Note: the PDK is modified. The flow below ran on ASAP7 with modified .lib files, in which the cells' delays, pin capacitances and power were randomly rescaled. The results are therefore not those of the original ASAP7. The other PDK files (.lef, .gds, wire RC) are unchanged.

$ cat src/rtl/dot_arbiter.sv
// Round-robin arbiter that shares one dot-product engine among NREQ requesters. It latches the
// winner's operands, sequences the engine reset/start handshake and aborts hung transactions.
module dot_arbiter #(
    parameter int unsigned DATA_WIDTH = 16,
    parameter int unsigned EXT_DIM    = 4,
    parameter int unsigned NREQ       = 3,
    parameter int unsigned TIMEOUT    = 255
) (
    input  logic                               clk,
    input  logic                               rst,
    input  logic [NREQ-1:0]                    req,
    input  logic [NREQ*DATA_WIDTH*EXT_DIM-1:0] a_in,
    input  logic [NREQ*DATA_WIDTH*EXT_DIM-1:0] b_in,
    output logic [NREQ-1:0]                    grant,
    output logic [NREQ-1:0]                    done,
    output logic [NREQ-1:0]                    err,
    output logic signed [DATA_WIDTH-1:0]       result,
    output logic                               busy,
    output logic [DATA_WIDTH*EXT_DIM-1:0]      vector_a,
    output logic [DATA_WIDTH*EXT_DIM-1:0]      vector_b,
    output logic                               start_dot_product,
    output logic                               rstn_dot,
    input  logic                               dot_product_done,
    input  logic signed [DATA_WIDTH-1:0]       dot_product_result
);

    localparam int unsigned VEC_W = DATA_WIDTH * EXT_DIM;
    localparam int unsigned IDX_W = (NREQ > 1) ? $clog2(NREQ) : 1;
    localparam int unsigned TMR_W = $clog2(TIMEOUT + 1);
    localparam logic [NREQ-1:0] ONE_HOT0 = NREQ'(1);

    typedef enum logic [1:0] {
        StIdle,
        StLoad,
        StWait,
        StResp
    } state_e;

    state_e           state;
    logic [IDX_W-1:0] ptr;
    logic [IDX_W-1:0] owner;
    logic [TMR_W-1:0] timer;

    logic [VEC_W-1:0] a_slice [NREQ];
    logic [VEC_W-1:0] b_slice [NREQ];

    for (genvar k = 0; k < NREQ; k++) begin : g_slice
        assign a_slice[k] = a_in[k*VEC_W +: VEC_W];
        assign b_slice[k] = b_in[k*VEC_W +: VEC_W];
    end

    // First set request bit searching ptr, ptr+1, ... modulo NREQ.
    logic             win_found;
    logic [IDX_W-1:0] win_idx;
    logic [IDX_W:0]   cand;

    always_comb begin
        win_found = 1'b0;
        win_idx   = '0;
        cand      = '0;
        for (int unsigned i = 0; i < NREQ; i++) begin
            cand = {1'b0, ptr} + (IDX_W+1)'(i);
            if (cand >= (IDX_W+1)'(NREQ)) begin
                cand = cand - (IDX_W+1)'(NREQ);
            end
            if (!win_found && req[cand[IDX_W-1:0]]) begin
                win_found = 1'b1;
                win_idx   = cand[IDX_W-1:0];
            end
        end
    end

    always_ff @(posedge clk) begin
        if (rst) begin
            state             <= StIdle;
            ptr               <= '0;
            owner             <= '0;
            timer             <= '0;
            grant             <= '0;
            done              <= '0;
            err               <= '0;
            result            <= '0;
            busy              <= 1'b0;
            vector_a          <= '0;
            vector_b          <= '0;
            start_dot_product <= 1'b0;
            rstn_dot          <= 1'b0;
        end else begin
            done <= '0;
            err  <= '0;
            case (state)
                StIdle: begin
                    if (win_found) begin
                        owner    <= win_idx;
                        grant    <= ONE_HOT0 << win_idx;
                        vector_a <= a_slice[win_idx];
                        vector_b <= b_slice[win_idx];
                        rstn_dot <= 1'b1;
                        busy     <= 1'b1;
                        state    <= StLoad;
                    end
                end
                // Engine has been out of reset for one cycle before start rises.
                StLoad: begin
                    start_dot_product <= 1'b1;
                    timer             <= '0;
                    state             <= StWait;
                end
                StWait: begin
                    if (dot_product_done) begin
                        result            <= dot_product_result;
                        done              <= grant;
                        start_dot_product <= 1'b0;
                        rstn_dot          <= 1'b0;
                        state             <= StResp;
                    end else if (timer == TMR_W'(TIMEOUT)) begin
                        err               <= grant;
                        start_dot_product <= 1'b0;
                        rstn_dot          <= 1'b0;
                        state             <= StResp;
                    end else begin
                        timer <= timer + 1'b1;
                    end
                end
                StResp: begin
                    ptr   <= (owner == IDX_W'(NREQ - 1)) ? '0 : owner + 1'b1;
                    grant <= '0;
                    busy  <= 1'b0;
                    state <= StIdle;
                end
                default: state <= StIdle;
            endcase
        end
    end

endmodule
$ cat config.mk
export PLATFORM = asap7
export DESIGN_NAME = dot_arbiter
export DESIGN_NICKNAME = d
export VERILOG_FILES = /design/src/rtl/dot_arbiter.sv
export SDC_FILE = /design/constraint.sdc
export NUM_CORES = 1
export LEC_CHECK = 0
export ABC_AREA = 1
export BUFFER_PORTS_ARGS = -buffer_cell BUFx3_ASAP7_75t_R
export CORE_MARGIN = 3
export CORE_UTILIZATION = 40
export CORNER = TC
export CTS_CLUSTER_DIAMETER = 5
export DETAILED_ROUTE_END_ITERATION = 8
export GPL_ROUTABILITY_DRIVEN = 0
export PLACE_DENSITY = 0.72
export SYNTH_ARGS = -nofsm -noshare
export SYNTH_HDL_FRONTEND = slang
export SYNTH_SLANG_ARGS = --single-unit
export TC_NLDM_LIB_FILES = /design/modified/asap7sc7p5t_AO_RVT_TT_nldm_211120.lib /design/modified/asap7sc7p5t_INVBUF_RVT_TT_nldm_220122.lib /design/modified/asap7sc7p5t_OA_RVT_TT_nldm_211120.lib /design/modified/asap7sc7p5t_SIMPLE_RVT_TT_nldm_211120.lib /design/modified/asap7sc7p5t_SEQ_RVT_TT_nldm_220123.lib
$ cat constraint.sdc
# times in ps, capacitances in fF
create_clock -name clk -period 265 [get_ports clk]
set_input_delay 39.75 -clock clk [delete_from_list [all_inputs] [get_ports clk]]
set_output_delay 39.75 -clock clk [all_outputs]
set_load 1 [all_outputs]
$ cat asap7_excerpts/config.mk
# From asap7/config.mk (excerpt)
# A value set with ?= is a default, which the design's own settings replace.
export DONT_USE_CELLS          = *x1p*_ASAP7* *xp*_ASAP7*
export DONT_USE_CELLS          += SDF* ICG*
export IO_PLACER_H             ?= M4
export IO_PLACER_V             ?= M5
export PLACE_DENSITY ?= 0.60
export MIN_ROUTING_LAYER       ?= M2
export MIN_CLK_ROUTING_LAYER   ?= M4
export MAX_ROUTING_LAYER       ?= M7
$ cat asap7_excerpts/tech.lef
# From asap7/lef/asap7_tech_1x_201209.lef (excerpt)
LAYER M1
  TYPE ROUTING ;
  DIRECTION VERTICAL ;
  PITCH 0.036 ;
  WIDTH 0.018 ;
END M1
LAYER M2
  TYPE ROUTING ;
  DIRECTION HORIZONTAL ;
  WIDTH 0.018 ;
  PITCH 0.045 0.036 ;
END M2
LAYER M3
  TYPE ROUTING ;
  DIRECTION VERTICAL ;
  PITCH 0.036 ;
  WIDTH 0.018 ;
END M3
LAYER M4
  TYPE ROUTING ;
  DIRECTION HORIZONTAL ;
  PITCH 0.048 ;
  WIDTH 0.024 ;
END M4
LAYER M5
  TYPE ROUTING ;
  DIRECTION VERTICAL ;
  PITCH 0.048 ;
  WIDTH 0.024 ;
END M5
LAYER M6
  TYPE ROUTING ;
  DIRECTION HORIZONTAL ;
  PITCH 0.064 ;
  WIDTH 0.032 ;
END M6
LAYER M7
  TYPE ROUTING ;
  DIRECTION VERTICAL ;
  PITCH 0.064 ;
  WIDTH 0.032 ;
  TYPE ROUTING ;
  DIRECTION VERTICAL ;
END M7
# From asap7/lef/asap7sc7p5t_28_R_1x_220121a.lef (excerpt)
SITE asap7sc7p5t
  CLASS CORE ;
  SIZE 0.054 BY 0.270 ;
END asap7sc7p5t
$ cat asap7_excerpts/setRC.tcl
# From asap7/setRC.tcl (excerpt)
# kohm/um and fF/um, for estimates until the routed wires are extracted.
set_layer_rc -layer M2 -resistance 4.62311E-02 -capacitance 1.84542E-01
set_layer_rc -layer M3 -resistance 3.63251E-02 -capacitance 1.53955E-01
set_layer_rc -layer M4 -resistance 2.03083E-02 -capacitance 1.89434E-01
set_layer_rc -layer M5 -resistance 1.93005E-02 -capacitance 1.71593E-01
set_layer_rc -layer M6 -resistance 1.18619E-02 -capacitance 1.76146E-01
set_layer_rc -layer M7 -resistance 1.25311E-02 -capacitance 1.47030E-01
set_wire_rc -signal -resistance 3.23151E-02 -capacitance 1.73323E-01
set_wire_rc -clock -resistance 5.13971E-02 -capacitance 1.44549E-01
$ cat asap7_excerpts/modified/cells.lib
/* modified .lib: these are not the original PDK's values */
/* An excerpt, not the whole library; the values are the modified ones that the flow read. Cells:
   for some kinds of gate, the type with the most total area after synthesis of run 1. It also
   covers part of the worst setup path after synthesis of run 1. Delay tables are given for some
   arcs of that path, cut to the rows and columns near its slews and loads. Further tables are
   examples, with their first few index points only. All files have the units and conditions of the
   first. Everything else is left out. */
/* /design/modified/asap7sc7p5t_AO_RVT_TT_nldm_211120.lib (modified) */
library (asap7sc7p5t_AO_RVT_TT_nldm_211120) {
  delay_model : table_lookup;
  capacitive_load_unit (1,ff);
  leakage_power_unit : "1pW";
  time_unit : "1ps";
  voltage_unit : "1V";
  nom_voltage : 0.7;
  lu_table_template (delay_template_7x7_x1) {
    variable_1 : input_net_transition;
    variable_2 : total_output_net_capacitance;
  }
  power_lut_template (power_template_7x7_x1) {
    variable_1 : input_transition_time;
    variable_2 : total_output_net_capacitance;
  }
  cell (AO31x2_ASAP7_75t_R) {
    area : 0.23328;
    pin (Y) {
      direction : output;
      function : "(A1 * A2 * A3) + (B)";
      max_capacitance : 92.16;
      timing () {
        related_pin : "A2";
        timing_sense : positive_unate;
        timing_type : combinational;
        cell_rise (delay_template_7x7_x1) {
          index_1 ("10, 20, 40");
          index_2 ("1.44, 2.88");
          values ( \
            "18.878, 21.9947", \
            "20.8621, 23.9716", \
            "24.241, 27.4201" \
          );
        }
      }
    }
    pin (A1) {
      direction : input;
      capacitance : 1.06326;
    }
    pin (A2) {
      direction : input;
      capacitance : 0.989702;
    }
    pin (A3) {
      direction : input;
      capacitance : 0.979824;
    }
    pin (B) {
      direction : input;
      capacitance : 0.875304;
    }
  }
  cell (AOI21x1_ASAP7_75t_R) {
    area : 0.11664;
    leakage_power () {
      value : 88.8713;
    }
    pin (Y) {
      direction : output;
      function : "(!A1 * !B) + (!A2 * !B)";
      max_capacitance : 23.04;
      internal_power () {
        related_pin : "B";
        when : "(!A1 * !A2)";
        rise_power (power_template_7x7_x1) {
          index_1 ("5, 10");
          index_2 ("0.36, 0.72");
          values ( \
            "0.223218, 0.226692", \
            "0.218163, 0.222482" \
          );
        }
      }
    }
    pin (A1) {
      direction : input;
      capacitance : 1.06802;
    }
    pin (A2) {
      direction : input;
      capacitance : 0.924757;
    }
    pin (B) {
      direction : input;
      capacitance : 1.089;
    }
  }
}
/* /design/modified/asap7sc7p5t_INVBUF_RVT_TT_nldm_220122.lib (modified) */
library (asap7sc7p5t_INVBUF_RVT_TT_nldm_211120) {
  lu_table_template (delay_template_7x7_x1) {
    variable_1 : input_net_transition;
    variable_2 : total_output_net_capacitance;
  }
  cell (BUFx2_ASAP7_75t_R) {
    area : 0.0729;
    leakage_power () {
      value : 207.368;
    }
    pin (Y) {
      direction : output;
      function : "A";
      max_capacitance : 92.16;
    }
    pin (A) {
      direction : input;
      capacitance : 0.491537;
    }
  }
  cell (BUFx6f_ASAP7_75t_R) {
    area : 0.1458;
    pin (Y) {
      direction : output;
      function : "A";
      max_capacitance : 184.32;
      timing () {
        related_pin : "A";
        timing_sense : positive_unate;
        timing_type : combinational;
        cell_rise (delay_template_7x7_x1) {
          index_1 ("10, 20, 40");
          index_2 ("5.76, 11.52, 23.04");
          values ( \
            "27.8779, 34.1806, 45.9416", \
            "32.7557, 39.0322, 50.7826", \
            "40.2422, 46.5877, 58.397" \
          );
        }
      }
    }
    pin (A) {
      direction : input;
      capacitance : 1.10664;
    }
  }
  cell (INVx1_ASAP7_75t_R) {
    area : 0.04374;
    leakage_power () {
      value : 67.018;
    }
    pin (Y) {
      direction : output;
      function : "!A";
      max_capacitance : 46.08;
      timing () {
        related_pin : "A";
        timing_sense : negative_unate;
        timing_type : combinational;
        cell_fall (delay_template_7x7_x1) {
          index_1 ("20, 40");
          index_2 ("0.72, 1.44");
          values ( \
            "9.80292, 12.9731", \
            "12.8709, 17.2879" \
          );
        }
      }
    }
    pin (A) {
      direction : input;
      capacitance : 0.495942;
    }
  }
}
/* /design/modified/asap7sc7p5t_OA_RVT_TT_nldm_211120.lib (modified) */
library (asap7sc7p5t_OA_RVT_TT_nldm_211120) {
  lu_table_template (delay_template_7x7_x1) {
    variable_1 : input_net_transition;
    variable_2 : total_output_net_capacitance;
  }
  power_lut_template (power_template_7x7_x1) {
    variable_1 : input_transition_time;
    variable_2 : total_output_net_capacitance;
  }
  cell (OA21x2_ASAP7_75t_R) {
    area : 0.10206;
    leakage_power () {
      value : 176.044;
    }
    pin (Y) {
      direction : output;
      function : "(A1 * B) + (A2 * B)";
      max_capacitance : 92.16;
      timing () {
        related_pin : "A1";
        timing_sense : positive_unate;
        timing_type : combinational;
        cell_rise (delay_template_7x7_x1) {
          index_1 ("5, 10, 20");
          index_2 ("1.44, 2.88, 5.76");
          values ( \
            "17.2486, 20.2644, 25.4988", \
            "18.4923, 21.5061, 26.734", \
            "21.1993, 24.1673, 29.4044" \
          );
        }
      }
      internal_power () {
        related_pin : "B";
        when : "(!A1 * A2)";
        rise_power (power_template_7x7_x1) {
          index_1 ("5, 10");
          index_2 ("1.44, 2.88");
          values ( \
            "0.0943976, 0.0989593", \
            "0.0923852, 0.0968094" \
          );
        }
      }
    }
    pin (A1) {
      direction : input;
      capacitance : 0.549137;
    }
    pin (A2) {
      direction : input;
      capacitance : 0.579042;
    }
    pin (B) {
      direction : input;
      capacitance : 0.566927;
    }
  }
}
/* /design/modified/asap7sc7p5t_SIMPLE_RVT_TT_nldm_211120.lib (modified) */
library (asap7sc7p5t_SIMPLE_RVT_TT_nldm_211120) {
  lu_table_template (delay_template_7x7_x1) {
    variable_1 : input_net_transition;
    variable_2 : total_output_net_capacitance;
  }
  cell (AND3x1_ASAP7_75t_R) {
    area : 0.08748;
    leakage_power () {
      value : 153.155;
    }
    pin (Y) {
      direction : output;
      function : "(A * B * C)";
      max_capacitance : 46.08;
      timing () {
        related_pin : "A";
        timing_sense : positive_unate;
        timing_type : combinational;
        cell_rise (delay_template_7x7_x1) {
          index_1 ("5, 10, 20");
          index_2 ("0.72, 1.44, 2.88");
          values ( \
            "23.4364, 27.4836, 34.405", \
            "24.8229, 28.9207, 35.7626", \
            "27.8897, 31.8696, 38.7789" \
          );
        }
      }
    }
    pin (A) {
      direction : input;
      capacitance : 0.483599;
    }
    pin (B) {
      direction : input;
      capacitance : 0.453472;
    }
    pin (C) {
      direction : input;
      capacitance : 0.452878;
    }
  }
  cell (NAND2x1_ASAP7_75t_R) {
    area : 0.08748;
    leakage_power () {
      value : 100.359;
    }
    pin (Y) {
      direction : output;
      function : "(!A) + (!B)";
      max_capacitance : 46.08;
      timing () {
        related_pin : "A";
        timing_sense : negative_unate;
        timing_type : combinational;
        cell_rise (delay_template_7x7_x1) {
          index_1 ("5, 10");
          index_2 ("0.72, 1.44");
          values ( \
            "13.9053, 17.8773", \
            "16.2039, 20.3064" \
          );
        }
      }
    }
    pin (A) {
      direction : input;
      capacitance : 0.70303;
    }
    pin (B) {
      direction : input;
      capacitance : 0.703135;
    }
  }
  cell (NOR2x1_ASAP7_75t_R) {
    area : 0.08748;
    leakage_power () {
      value : 109.144;
    }
    pin (Y) {
      direction : output;
      function : "(!A * !B)";
      max_capacitance : 46.08;
      timing () {
        related_pin : "B";
        timing_sense : negative_unate;
        timing_type : combinational;
        cell_rise (delay_template_7x7_x1) {
          index_1 ("10, 20, 40");
          index_2 ("0.72, 1.44, 2.88");
          values ( \
            "8.1593, 10.6927, 15.4328", \
            "10.3134, 13.2932, 18.1633", \
            "13.1675, 17.1477, 23.4029" \
          );
        }
      }
    }
    pin (A) {
      direction : input;
      capacitance : 0.741006;
    }
    pin (B) {
      direction : input;
      capacitance : 0.752713;
    }
  }
  cell (NOR3x1_ASAP7_75t_R) {
    area : 0.16038;
    pin (Y) {
      direction : output;
      function : "(!A * !B * !C)";
      max_capacitance : 46.08;
      timing () {
        related_pin : "A";
        timing_sense : negative_unate;
        timing_type : combinational;
        cell_fall (delay_template_7x7_x1) {
          index_1 ("10, 20, 40, 80, 160");
          index_2 ("0.72, 1.44, 2.88");
          values ( \
            "8.60513, 10.6923, 14.8279", \
            "10.9801, 13.536, 17.7276", \
            "14.2962, 17.6758, 23.1107", \
            "18.9694, 23.5113, 30.7668", \
            "25.6077, 31.6966, 41.6073" \
          );
        }
      }
    }
    pin (A) {
      direction : input;
      capacitance : 0.973722;
    }
    pin (B) {
      direction : input;
      capacitance : 0.945875;
    }
    pin (C) {
      direction : input;
      capacitance : 0.914048;
    }
  }
  cell (OR5x1_ASAP7_75t_R) {
    area : 0.11664;
    leakage_power () {
      value : 112.928;
    }
    pin (Y) {
      direction : output;
      function : "(A) + (B) + (C) + (D) + (E)";
      max_capacitance : 46.08;
      timing () {
        related_pin : "A";
        timing_sense : positive_unate;
        timing_type : combinational;
        cell_rise (delay_template_7x7_x1) {
          index_1 ("5, 10");
          index_2 ("0.72, 1.44");
          values ( \
            "13.3985, 16.0202", \
            "14.801, 17.402" \
          );
        }
      }
    }
    pin (A) {
      direction : input;
      capacitance : 0.495995;
    }
    pin (B) {
      direction : input;
      capacitance : 0.45088;
    }
    pin (C) {
      direction : input;
      capacitance : 0.449286;
    }
    pin (D) {
      direction : input;
      capacitance : 0.449891;
    }
    pin (E) {
      direction : input;
      capacitance : 0.485706;
    }
  }
  cell (XNOR2x2_ASAP7_75t_R) {
    area : 0.16038;
    leakage_power () {
      value : 215.249;
    }
    pin (Y) {
      direction : output;
      function : "(A * B) + (!A * !B)";
      max_capacitance : 92.16;
      timing () {
        related_pin : "A";
        timing_sense : positive_unate;
        timing_type : combinational;
        when : "B";
        cell_rise (delay_template_7x7_x1) {
          index_1 ("5, 10, 20");
          index_2 ("1.44, 2.88");
          values ( \
            "30.1645, 35.2553", \
            "31.755, 36.845", \
            "34.8517, 39.9249" \
          );
        }
      }
    }
    pin (A) {
      direction : input;
      capacitance : 0.953202;
    }
    pin (B) {
      direction : input;
      capacitance : 0.921541;
    }
  }
}
/* /design/modified/asap7sc7p5t_SEQ_RVT_TT_nldm_220123.lib (modified) */
library (asap7sc7p5t_SEQ_RVT_TT_nldm_220123) {
  lu_table_template (delay_template_7x7) {
    variable_1 : input_net_transition;
    variable_2 : total_output_net_capacitance;
  }
  power_lut_template (passive_power_template_7x1) {
    variable_1 : input_transition_time;
  }
  cell (DFFHQNx1_ASAP7_75t_R) {
    area : 0.2916;
    leakage_power () {
      value : 220.548;
    }
    pin (QN) {
      direction : output;
      function : "IQN";
      max_capacitance : 46.08;
      timing () {
        related_pin : "CLK";
        timing_sense : non_unate;
        timing_type : rising_edge;
        cell_fall (delay_template_7x7) {
          index_1 ("5, 10, 20");
          index_2 ("2.88, 5.76, 11.52");
          values ( \
            "48.3348, 58.5244, 75.4423", \
            "49.7601, 59.95, 76.8638", \
            "52.4425, 62.635, 79.5546" \
          );
        }
      }
    }
    pin (CLK) {
      direction : input;
      capacitance : 0.417768;
      internal_power () {
        when : "(!D * !QN)";
        fall_power (passive_power_template_7x1) {
          index_1 ("5, 10, 20");
          values ( \
            "0.384471, 0.382171, 0.378219" \
          );
        }
      }
    }
    pin (D) {
      direction : input;
      capacitance : 0.491763;
    }
    ff (IQN,IQNN) {
      clocked_on : "CLK";
      next_state : "!D";
    }
  }
}
The following results are with the modified .lib, not the original.
=== Word-level counts from Yosys, hierarchy flattened ===
Index checks and enable logic that the tools add are counted.

* Flip-flop bits (word level): 170
* Input bits: 406
* Output and inout port bits: 156

* Add/sub/neg operators: 7
* $lt $le $gt $ge: 7
* Equality and inequality tests: 9
* Shift operators: 1
* Multiplexer cells: 37
* Bitwise gates (word level): 4
* Reduce and logical (&&, ||, !) cells: 17

{| class="wikitable"
|+ Operator list
! kind !! count
|-
| binary-select mux 64 bit (select 2 bit) || 2
|-
| two-way mux 64 bit || 4
|-
| two-way mux 2 bit || 10
|-
| two-way mux 8 bit || 2
|-
| one-hot mux 8 bit (2 select lines) || 1
|-
| AND reduction 2 bit || 5
|-
| < comparator 2 x 3 -> 1 bit, second input constant || 3
|-
| two-way mux 1 bit || 9
|-
| adder 8 x 1 -> 8 bit, second input constant || 1
|-
| == test 8 bit, second input constant || 1
|-
| one-hot mux 2 bit (4 select lines) || 1
|-
| binary-select mux 1 bit (select 2 bit) || 3
|-
| == test 2 bit, second input constant || 3
|-
| >= comparator 3 x 2 -> 1 bit, second input constant || 2
|-
| inequality test 2 bit, second input constant || 3
|-
| one-hot mux 1 bit (2 select lines) || 3
|-
| one-hot mux 3 bit (2 select lines) || 1
|-
| AND reduction 3 bit || 2
|-
| nonzero test 2 bit || 3
|-
| subtractor 2 bit, second input constant || 3
|-
| OR reduction 4 bit || 1
|-
| adder 2 x 1 -> 3 bit, second input constant || 1
|-
| adder 2 x 2 -> 3 bit, second input constant || 1
|-
| >= comparator 3 bit, second input constant || 1
|-
| other kinds (12) || 16
|}

=== Depth between registers and ports, before layout ===
Gate-level depths: netlist of run 1.

* Depth in word-level cells: 15
* Mapped depth: 14

=== Least setup slack after synthesis of run 1 ===
OpenSTA, ideal clock, no wires.

* Path type: flip-flop to flip-flop
* Start point: register ptr[1]
* End point: register vector_b[26]
* Library setup time: 17.7 ps
* Data arrival time: 278.6 ps
* Required time: 247.3 ps
* Slack: -31.2 ps
* Stages on the path, launching flop included: 13
* Path buffers: 2
* Clock period less this slack: 296.2 ps
* Path through: DFFHQNx1 INVx3 NOR3x1 NOR2x1 INVx1 NOR2x1 AO31x2 BUFx6f BUFx3 NOR3x1 NOR2x1 AOI21x1 AOI21x1

* Longest elaborated chain between the ends: 15

{| class="wikitable"
|+ Ends and longest elaborated chain
! item !! line !! source
|-
| start: declaration || 40 || <nowiki>logic [IDX_W-1:0] ptr;</nowiki>
|-
| start signal: assignment || 126 || <nowiki>ptr <= (owner == IDX_W'(NREQ - 1)) ? '0 : owner + 1'b1;</nowiki>
|-
| branches (longest 15 deep; another with adder 2 x 1 -> 3 bit) || - ||
|-
| end signal: assignment || 97 || <nowiki>vector_b <= b_slice[win_idx];</nowiki>
|-
| end: declaration || 20 || <nowiki>output logic [DATA_WIDTH*EXT_DIM-1:0] vector_b,</nowiki>
|}

Parallel ways; which one is timed is not known. The select of a mux whose other input is x is not followed.
A chain may end at the register's enable or synchronous reset.

=== Final worst setup path of run 1 ===
* Start point: register ptr[0]
* End point: register vector_a[29]

* Longest elaborated chain between the ends: 15

{| class="wikitable"
|+ Ends and longest elaborated chain
! item !! line !! source
|-
| branches (longest 15 deep; another with adder 2 x 1 -> 3 bit) || - ||
|-
| end signal: assignment || 96 || <nowiki>vector_a <= a_slice[win_idx];</nowiki>
|-
| end: declaration || 19 || <nowiki>output logic [DATA_WIDTH*EXT_DIM-1:0] vector_a,</nowiki>
|}

Parallel ways; which one is timed is not known. The select of a mux whose other input is x is not followed.

=== Cells and area after synthesis of run 1, for the excerpt's cell types ===
{| class="wikitable"
|+ Cells by type
! cell type !! count !! area of all instances (µm²)
|-
| DFFHQNx1 || 170 || 49.572
|-
| AOI21x1 || 188 || 21.928
|-
| OA21x2 || 143 || 14.595
|-
| AND3x1 || 112 || 9.798
|-
| INVx1 || 182 || 7.961
|-
| NOR2x1 || 78 || 6.823
|-
| NOR3x1 || 39 || 6.255
|-
| BUFx2 || 82 || 5.978
|-
| NAND2x1 || 28 || 2.449
|-
| BUFx6f || 9 || 1.312
|-
| AO31x2 || 1 || 0.233
|-
| OR5x1 || 2 || 0.233
|-
| XNOR2x2 || 1 || 0.160
|-
| other types (16) || 279 || 36.552
|-
| all cells || 1314 || 163.850
|}

=== Slew, load and delay along the worst setup path after synthesis of run 1 ===
OpenSTA, ideal clock, no wires.

* Path type: flip-flop to flip-flop
* Launch clock arrival: 0.0 ps

{| class="wikitable"
|+ Arc by arc
! cell type !! arc !! edges !! slew at the input (ps) !! load capacitance (fF) !! arc delay (ps) !! output arrival (ps)
|-
| DFFHQNx1 || CLK to QN || rise to fall || 0.0 || 5.17 || 55.0 || 55.0
|-
| INVx3 || A to Y || fall to rise || 40.5 || 4.52 || 20.0 || 75.0
|-
| NOR3x1 || A to Y || rise to fall || 22.8 || 2.71 || 18.0 || 93.0
|-
| NOR2x1 || B to Y || fall to rise || 29.3 || 1.73 || 16.2 || 109.2
|-
| INVx1 || A to Y || rise to fall || 20.4 || 0.75 || 10.0 || 119.2
|-
| NOR2x1 || B to Y || fall to rise || 10.3 || 0.99 || 9.2 || 128.4
|-
| AO31x2 || A2 to Y || rise to rise || 11.6 || 2.18 || 20.8 || 149.2
|-
| BUFx6f || A to Y || rise to rise || 14.3 || 9.34 || 33.9 || 183.0
|-
| BUFx3 || A to Y || rise to rise || 26.6 || 9.74 || 50.5 || 233.6
|-
| NOR3x1 || A to Y || rise to fall || 48.3 || 0.75 || 15.4 || 249.0
|-
| NOR2x1 || B to Y || fall to rise || 19.1 || 0.92 || 11.0 || 260.0
|-
| AOI21x1 || A2 to Y || rise to fall || 13.1 || 0.92 || 8.7 || 268.7
|-
| AOI21x1 || A2 to Y || fall to rise || 13.8 || 0.49 || 9.9 || 278.6
|}

* Data arrival time: 278.6 ps
* Required time: 247.3 ps
* Slack: -31.2 ps

The following results are with the modified .lib, not the original.
==> results.yml, run 1 <==
outcome:
  run_status: "complete, but fails checks"
  violations: "negative hold slack, negative setup slack"
sta:
  fin_crit_sh_pct: 124
  setup_tns_ps: -6668
  worst_pin_slew_ps: 165
  holdWs_ps: -13.0
  fin_ws_ps: -63.4
  period_needed_ps: 328
  slew_violations: 0
  max_freq_mhz: 3050
  finalHoldViolations: 69
  rsz0062_at_grt: "yes"
  final-setup-viol-count: 164
  slew_headroom_pct: 48.4
  final.setup_skew_ps: 7.62
die:
  boundaryPins: 562
  initial_utilization_pct: 40.6
  std_cell_rows: 74
  die_h_um: 26.2
  core-area_um2: 404
  die_area_um2: 688
  die_width_um: 26.2
global_route:
  grt_pass1_wl_um: 10400
  grt_overflow: 0
  grt_pass1_vias: 16100
  track_usage_pct: 12.2
  grt_max_degree: 50
setup_path:
  crit_fanout: 24
  arrival_ps: 447
  crit_type: "flip-flop to flip-flop"
  r2r-start: "ptr[0]"
  rrSetupSlack_ps: -63
  startpoint_type: "flip-flop"
  endpoint: "vector_a[29]"
  crit_path_end_kind: "flip-flop"
  required_ps: 383
  reg2reg_to: "vector_a[29]"
  cp-startpoint: "ptr[0]"
  r2r_cells: 11
synth:
  synth_compound_area_share_pct: 40.5
  netlist_area_um2: 164
  seq_area_frac_synth_pct: 30.3
  avgSynthCellArea_um2: 0.125
  synth_nets: 1720
  ys_warn_count: 1
  synth-simple-area-share_pct: 16.3
  synthAdderAreaFrac_pct: 0
  synth-xor-area-share_pct: 0.196
  synth_cell_type_count: 29
  synth_comb_area_leader: "compound AO/OA/AOI/OAI gates"
  ys_ff_latch: 170
  synthCells: 1314
drt:
  routedWlPerCell_um: 3.21
  first_pass_iters: 4
  ant_nets: 0
  drt-vias-per-instance: 7.28
  route.detailed.drc: 0
  vias: 22600
  wirelength_um: 9950
  drt-initial-drc-count: 416
cells_and_area:
  area_delta_synth_final_pct: 94.1
  drive_above_1_share_pct: 70.0
  final_common_cell: "BUFx2"
  diodes: 0
  nNetsFinal: 3348
  final_cell_mix: "BUFx2, BUFx3, BUFx6f"
  final_cells: 3103
  final_area_um2: 318
clock_tree:
  cts_tree: "built"
  root_buffer: "BUFx4"
  worstSkewPairLatency_ps: 134
  cts_buffer_depth: 2
  clk_pin_slew_ps: 29
  cts_made_buffers: 17
  htreeDepth: 4
  clock_sinks: 170
power:
  vdd_ir_drop_max_mv: 5.00
  powerDensity_nw_per_um2: 9350
  leakagePower_nw: 449
place:
  hpwl_um: 5560
  dp.cells: 2013
  place_area_um2: 218
  port_buffers: 561
run:
  max_cap_violations: 0
hold_path:
  hold_class: "input pin to flip-flop"
synthesized netlist by cell type:
library cell	number	area, um^2
AND2x2	6	0.525
AND3x1	112	9.80
AND4x1	1	0.102
AO21x1	5	0.437
AO31x2	1	0.233
AOI211x1	1	0.175
AOI21x1	188	21.9
AOI22x1	104	15.2
BUFx12f	12	3.15
BUFx2	82	5.98
BUFx3	8	0.700
BUFx4f	10	1.17
BUFx5	2	0.233
BUFx6f	9	1.31
DFFHQNx1	170	49.6
INVx1	182	7.96
INVx2	5	0.292
INVx3	2	0.146
NAND2x1	28	2.45
NOR2x1	78	6.82
NOR2x2	3	0.437
NOR3x1	39	6.25
OA211x2	4	0.467
OA21x2	143	14.6
OAI21x1	114	13.3
OR4x1	1	0.102
OR5x1	2	0.233
XNOR2x2	1	0.160
XOR2x2	1	0.160
layer usage:
layer / wire, um / GRT usage, % / vias to the layer above
M1: - / - / 7733
M2: 2780 / 23.7 / 11400
M3: 4390 / 21.4 / 2880
M4: 2070 / 11.0 / 523
M5: 702 / 4.44 / 12
M6: 4 / 0 / 2
M7: 0 / 0 / -
worst max-delay path, stage by stage (launching register included):
cell and delay, ps:
DFFHQNx2 62, INVx4 15, NOR2x2 14, BUFx3 29
NOR3x1 13, NOR2x2 14, AO31x2 36, BUFx6f 38
BUFx12f 35, OA21x2 26, OAI21x1 9, AOI21x1 13
report_power, final:
part / internal, mW / switching, mW / total, mW
logic: 0.830 / 0.812 / 1.64
registers: 0.611 / 0.0551 / 0.666
clock network: 0.332 / 0.331 / 0.664
final cells by class:
class / count / area (um^2)
sequential: 170 / 49.6
tap: 148 / 4.32
fill: 1142 / 85.5
timing repair buffer: 1730 / 152
multi-input combinational: 834 / 93.9
clock inverter: 11 / 3.03
clock buffer: 21 / 4.39
inverter: 189 / 10.4
worst min path at each step:
stage / startpoint / end / cells past startpoint
4_1_cts: a_in[103] / vector_a[39] / 4
6_report: a_in[170] / vector_a[42] / 5
3_3_place_gp: timer[7] / timer[7] / 1
2_1_floorplan: timer[7] / timer[7] / 1
5_1_grt: a_in[182] / vector_a[54] / 5
3_5_place_dp: timer[7] / timer[7] / 1
flip-flops by register name, summed over array words and instances, names as in the netlist:
register and count:
busy 1, done 3, err 3, grant 3, owner 2, ptr 2
result 16, rstn_dot 1, start_dot_product 1, state 2, timer 8, vector_a 64
vector_b 64
cells by family after synthesis:
| kind of cell | count (synthesis) |
|---|---|
| buffers and inverters | 312 |
| XOR/XNOR | 2 |
| AND/OR/NAND/NOR | 270 |
| flip-flops | 170 |
| AO/OA/AOI/OAI | 560 |
timing repair:
action / CTS / global route
gates resized for setup: 69 / 275
hold buffers: 411 / 518
setup buffers: 1 / 120
hold endpoints to repair: 167 / 143
gates cloned: 2 / 8
setup endpoints to repair: 277 / 294
pin swaps: 1 / 10
through the flow:
step                      utilization (%)  setup WS, ps  power (mW)
after global routing                 78.8         -73.9        3.04
after CTS                            64.3         -48.7        2.54
after global placement               54.1         -58.7        1.75
after floorplan                         -         -25.1        1.40
after detailed placement             54.1         -59.5        1.76
final                                78.8         -63.4        2.97
(Power assumes the default switching activity.)
==> run 2: changes to the inputs <==
Settings changed: PLACE_DENSITY 0.72 to 0.8.
The following results are with the modified .lib, not the original.
==> results.yml, run 2 (synthesis gave the netlist of run 1 again) <==
cells_and_area:
  reg.largest.list: "vector_a: 64 flops, vector_b: 64 flops, result: 16 flops"
  diodes: 0
  final_util_pct: 73.8
  final_common_cell: "BUFx2"
  drive_above_1_share_pct: 65.1
  nNetsFinal: 3211
  final_cell_mix: "BUFx2, BUFx3, AOI21x1"
  fill_cells: 1185
  area_delta_synth_final_pct: 81.8
die:
  core-area_um2: 404
  boundaryPins: 562
  die_area_um2: 688
  initial_utilization_pct: 40.6
  die_h_um: 26.2
  std_cell_rows: 74
  die_width_um: 26.2
setup_path:
  startpoint_type: "flip-flop"
  required_ps: 383
  arrival_ps: 463
  r2r-start: "ptr[0]"
  crit_type: "flip-flop to flip-flop"
  crit_path_end_kind: "flip-flop"
  crit_fanout: 12
  reg2reg_to: "vector_b[8]"
  r2r_cells: 10
  rrSetupSlack_ps: -80
drt:
  routedWlPerCell_um: 3.23
  vias: 21800
  ant_nets: 0
  drt-initial-drc-count: 364
  drt-vias-per-instance: 7.36
  first_pass_iters: 4
  route.detailed.drc: 0
  wirelength_um: 9590
sta:
  holdWs_ps: -13.3
  final.setup_skew_ps: 8.39
  period_needed_ps: 345
  finalHoldViolations: 73
  setup_tns_ps: -9416
  worst_pin_slew_ps: 174
  slew_headroom_pct: 45.8
  rsz0062_at_grt: "yes"
  fin_ws_ps: -79.6
  final-setup-viol-count: 195
  slew_violations: 0
  fin_crit_sh_pct: 130
  max_freq_mhz: 2900
global_route:
  grt_overflow: 0
  grt_max_degree: 39
  track_usage_pct: 12.5
  grt_pass1_wl_um: 10600
  grt_pass1_vias: 16800
power:
  powerDensity_nw_per_um2: 9320
  vdd_ir_drop_max_mv: 4.42
  design_power_total_mw: 2.77
  internal_power_mw: 1.64
  leakagePower_nw: 391
  combPwrFrac_pct: 52.8
  p_clk_share_pct: 23.5
  p_sw_mw: 1.13
  power_frac_seq_pct: 23.7
  power_switching_share_pct: 40.8
clock_tree:
  cts_made_buffers: 17
  root_buffer: "BUFx4"
  clock_sinks: 170
  clk_pin_slew_ps: 29
  htreeDepth: 4
  cts_buffer_depth: 2
  cts_tree: "built"
  worstSkewPairLatency_ps: 134
run:
  max_cap_violations: 0
place:
  hpwl_um: 5450
  port_buffers: 561
outcome:
  violations: "negative hold slack, negative setup slack"
  run_status: "complete, but fails checks"
hold_path:
  hold_class: "input pin to flip-flop"
  min_from: "a_in[170]"
  whs_endpoint: "vector_a[42]"
  whs_path_depth: 5
## run 2: cell count changes in the layout (fill, tap and decap cells not counted), sizes merged
| cell | previous run | this run |
|---|---|---|
| BUF | 1751 | 1616 |
| INV | 192 | 196 |
| CKINVDC | 8 | 3 |
| OA21 | 144 | 143 |
## run 2: worst max-delay path by stage
| stage | startpoint | cells after the start | slack [ps] | endpoint |
|---|---|---|---|---|
| final | ptr[0] | 10 | -80 | vector_b[8] |
| after global routing | ptr[0] | 10 | -82 | vector_a[62] |
| after CTS | ptr[1] | 12 | -69 | vector_b[18] |
| after detailed placement | ptr[1] | 13 | -70 | vector_b[7] |
| after global placement | ptr[1] | 9 | -64 | vector_a[5] |
| after floorplan | ptr[0] | 13 | -25 | vector_a[55] |
## run 2: cell type report
cell class / instances / area [um^2] / share of cell area (%)
flip-flops and latches: 170 / 49.6 / 16.7
clock buffers: 22 / 4.49 / 1.51
inverters: 189 / 9.04 / 3.04
well taps: 148 / 4.32 / 1.45
multi-input cells: 833 / 93.7 / 31.5
repair buffers: 1594 / 135 / 45.3
clock inverters: 10 / 1.81 / 0.607
## run 2: worst max-delay path: stages, from the launching register on
cell,delay [ps]
DFFHQNx2,66
INVx4,17
NOR2x2,13
BUFx4f,33
INVx1,10
OA21x2,18
AND3x2,35
BUFx6f,45
BUFx12f,50
OAI21x1,13
AOI21x1,12
## run 2: repair_timing
| action | in CTS | in global routing |
|---|---|---|
| setup endpoints to repair | 278 | 294 |
| hold endpoints to repair | 166 | 143 |
| setup buffers | 1 | 5 |
| pin swaps | 0 | 7 |
| hold buffers | 412 | 495 |
| gates cloned | 1 | 6 |
| gates resized for setup | 59 | 64 |
## run 2: routing by layer
layer	routed length (um)	GRT usage, %	share of wire (%)	vias to the layer above
M3	4320	22.6	45	2818
M4	1930	11.0	20	490
M2	2650	23.0	28	11000
M5	685	5.31	7.1	18
M1	-	-	-	7457
M7	5	0	0.052	-
M6	5	0	0.052	2
## run 2: per-stage QoR
| stage | instances | area (um^2) | worst slack (ps) |
|---|---|---|---|
| after CTS | 2461 | 258 | -69.0 |
| after floorplan | 1314 | 165 | -25.1 |
| after detailed placement | 2015 | 219 | -70.2 |
| final | 2966 | 298 | -79.6 |
| after global placement | 2015 | 219 | -63.6 |
| after global routing | 2966 | 298 | -82.2 |
## run 2: power by group through the flow
| stage | Sequential [mW] | Clock (mW) | Combinational [mW] |
|---|---|---|---|
| floorplan | 0.661 | 0 | 0.739 |
| global placement | 0.664 | 0 | 1.08 |
| detailed placement | 0.665 | 0 | 1.09 |
| CTS | 0.645 | 0.647 | 1.22 |
| global route | 0.660 | 0.673 | 1.50 |
| finish | 0.657 | 0.652 | 1.47 |
==> run 3: changes to the inputs <==
Settings changed: CORE_UTILIZATION 40 to 45, PLACE_DENSITY 0.8 to 0.87.
The following results are with the modified .lib, not the original.
==> results.yml, run 3 (synthesis gave the netlist of run 1 again) <==
sta:
  rsz0062_at_grt: "yes"
  final.setup_skew_ps: 9.14
  max_freq_mhz: 2970
  period_needed_ps: 337
  finalHoldViolations: 54
  setup_tns_ps: -8384
  slew_headroom_pct: 60.0
  fin_ws_ps: -72.0
  worst_pin_slew_ps: 128
  slew_violations: 0
  final-setup-viol-count: 229
  fin_crit_sh_pct: 127
  holdWs_ps: -9.97
cells_and_area:
  reg.largest.list: "vector_a: 64 flops, vector_b: 64 flops, result: 16 flops"
  diodes: 0
  final_area_um2: 323
  final_cells: 3115
  multi_input_area_um2: 94.0
  final_common_cell: "BUFx2"
  area_delta_synth_final_pct: 97.1
  nNetsFinal: 3370
  final_cell_mix: "BUFx2, BUFx3, AOI21x1, BUFx6f, DFFHQNx1"
  drive_above_1_share_pct: 70.4
  final_util_pct: 91.2
  register_area_um2: 49.6
  fill_cells: 710
power:
  powerDensity_nw_per_um2: 9560
  vdd_ir_drop_max_mv: 5.57
  leakagePower_nw: 472
clock_tree:
  worstSkewPairLatency_ps: 138
  cts_made_buffers: 17
  htreeDepth: 4
  clk_pin_slew_ps: 30
  cts_tree: "built"
  clock_sinks: 170
  cts_buffer_depth: 2
  root_buffer: "BUFx4"
setup_path:
  crit_type: "flip-flop to flip-flop"
  rrSetupSlack_ps: -72
  startpoint_type: "flip-flop"
  r2r_cells: 12
  arrival_ps: 458
  crit_path_end_kind: "flip-flop"
  reg2reg_to: "vector_a[45]"
  required_ps: 386
  crit_fanout: 13
  r2r-start: "ptr[0]"
die:
  die_width_um: 25.1
  die_area_um2: 629
  boundaryPins: 562
  die_h_um: 25.1
  core-area_um2: 354
  initial_utilization_pct: 46.3
  std_cell_rows: 69
run:
  max_cap_violations: 0
drt:
  first_pass_iters: 4
  wirelength_um: 11900
  routedWlPerCell_um: 3.81
  ant_nets: 0
  drt-initial-drc-count: 715
  route.detailed.drc: 0
  drt-vias-per-instance: 8.00
  vias: 24900
hold_path:
  hold_class: "input pin to flip-flop"
  whs_endpoint: "vector_b[37]"
  whs_path_depth: 5
  min_from: "b_in[165]"
place:
  place_area_um2: 217
  hpwl_um: 5500
  port_buffers: 561
  pre_cts_slack_ps: -63.2
  dp.cells: 1997
outcome:
  violations: "negative hold slack, negative setup slack"
  run_status: "complete, but fails checks"
global_route:
  grt_overflow: 0
  grt_pass1_vias: 17200
  grt_pass1_wl_um: 11500
  track_usage_pct: 15.0
  grt_max_degree: 31
==> run 3: cell types whose count changed in the layout (fill, tap and decap cells not counted), sizes merged <==
| cell | change |
|---|---|
| OA21 | +1 |
| CKINVDC | +4 |
| BUF | +155 |
| INV | -1 |
==> run 3: power by group <==
part	switching, mW	internal, mW
Sequential	0.0659	0.611
Combinational	0.889	0.852
Clock	0.346	0.322
Total	1.30	1.78
==> run 3: worst max path at each step <==
| stage | from | to | slack [ps] | depth (start not counted) |
|---|---|---|---|---|
| after global placement | req[2] | vector_a[55] | -58 | 10 |
| after floorplan | ptr[0] | vector_a[55] | -25 | 13 |
| final | ptr[0] | vector_a[45] | -72 | 12 |
| after detailed placement | ptr[1] | vector_b[16] | -63 | 13 |
| after global routing | ptr[1] | vector_b[62] | -78 | 13 |
| after CTS | ptr[1] | vector_b[8] | -52 | 13 |
==> run 3: timing repair <==
| action | in CTS | in global routing |
|---|---|---|
| cloned | 8 | 10 |
| hold buffers | 408 | 520 |
| endpoints found under the hold margin | 163 | 138 |
| setup buffers | 1 | 139 |
| resized for setup | 70 | 346 |
| pin swaps | 32 | 11 |
| setup endpoints to repair | 214 | 295 |
==> run 3: per-layer routing <==
metal  vias to the layer above  GRT usage, %  routed length (um)
M4                         920          12.6                2660
M3                        3963          28.2                5060
M6                          12             0                  60
M1                        7777             -                   -
M5                          84          6.54                1080
M7                           -             0                  31
M2                       12200          26.8                2970
==> run 3: stage by stage <==
step / power, mW / hold WS (ps)
6_report: 3.09 / -9.97
5_1_grt: 3.11 / -14.3
4_1_cts: 2.51 / -61.4
3_5_place_dp: 1.74 / 41.8
3_3_place_gp: 1.73 / 41.4
2_1_floorplan: 1.40 / 40.5
==> run 3: final cells by class <==
cell class,instances,share of cell area (%)
timing repair buffer,1751,48.8
timing repair inverter,1,0.0316
clock inverter,12,0.890
multi-input combinational,834,29.1
sequential,170,15.4
inverter,189,3.26
tap,138,1.25
clock buffer,20,1.30
==> run 3: critical path: stages (launching register included) <==
cell and delay [ps]:
DFFHQNx2 67, INVx4 17, NOR2x2 14, NOR2x2 14, INVx3 10, OAI21x1 11, NOR2x1 12, AOI21x1 19
BUFx6f 45, BUFx12f 39, AND3x1 36, OAI21x1 12, AOI21x1 17
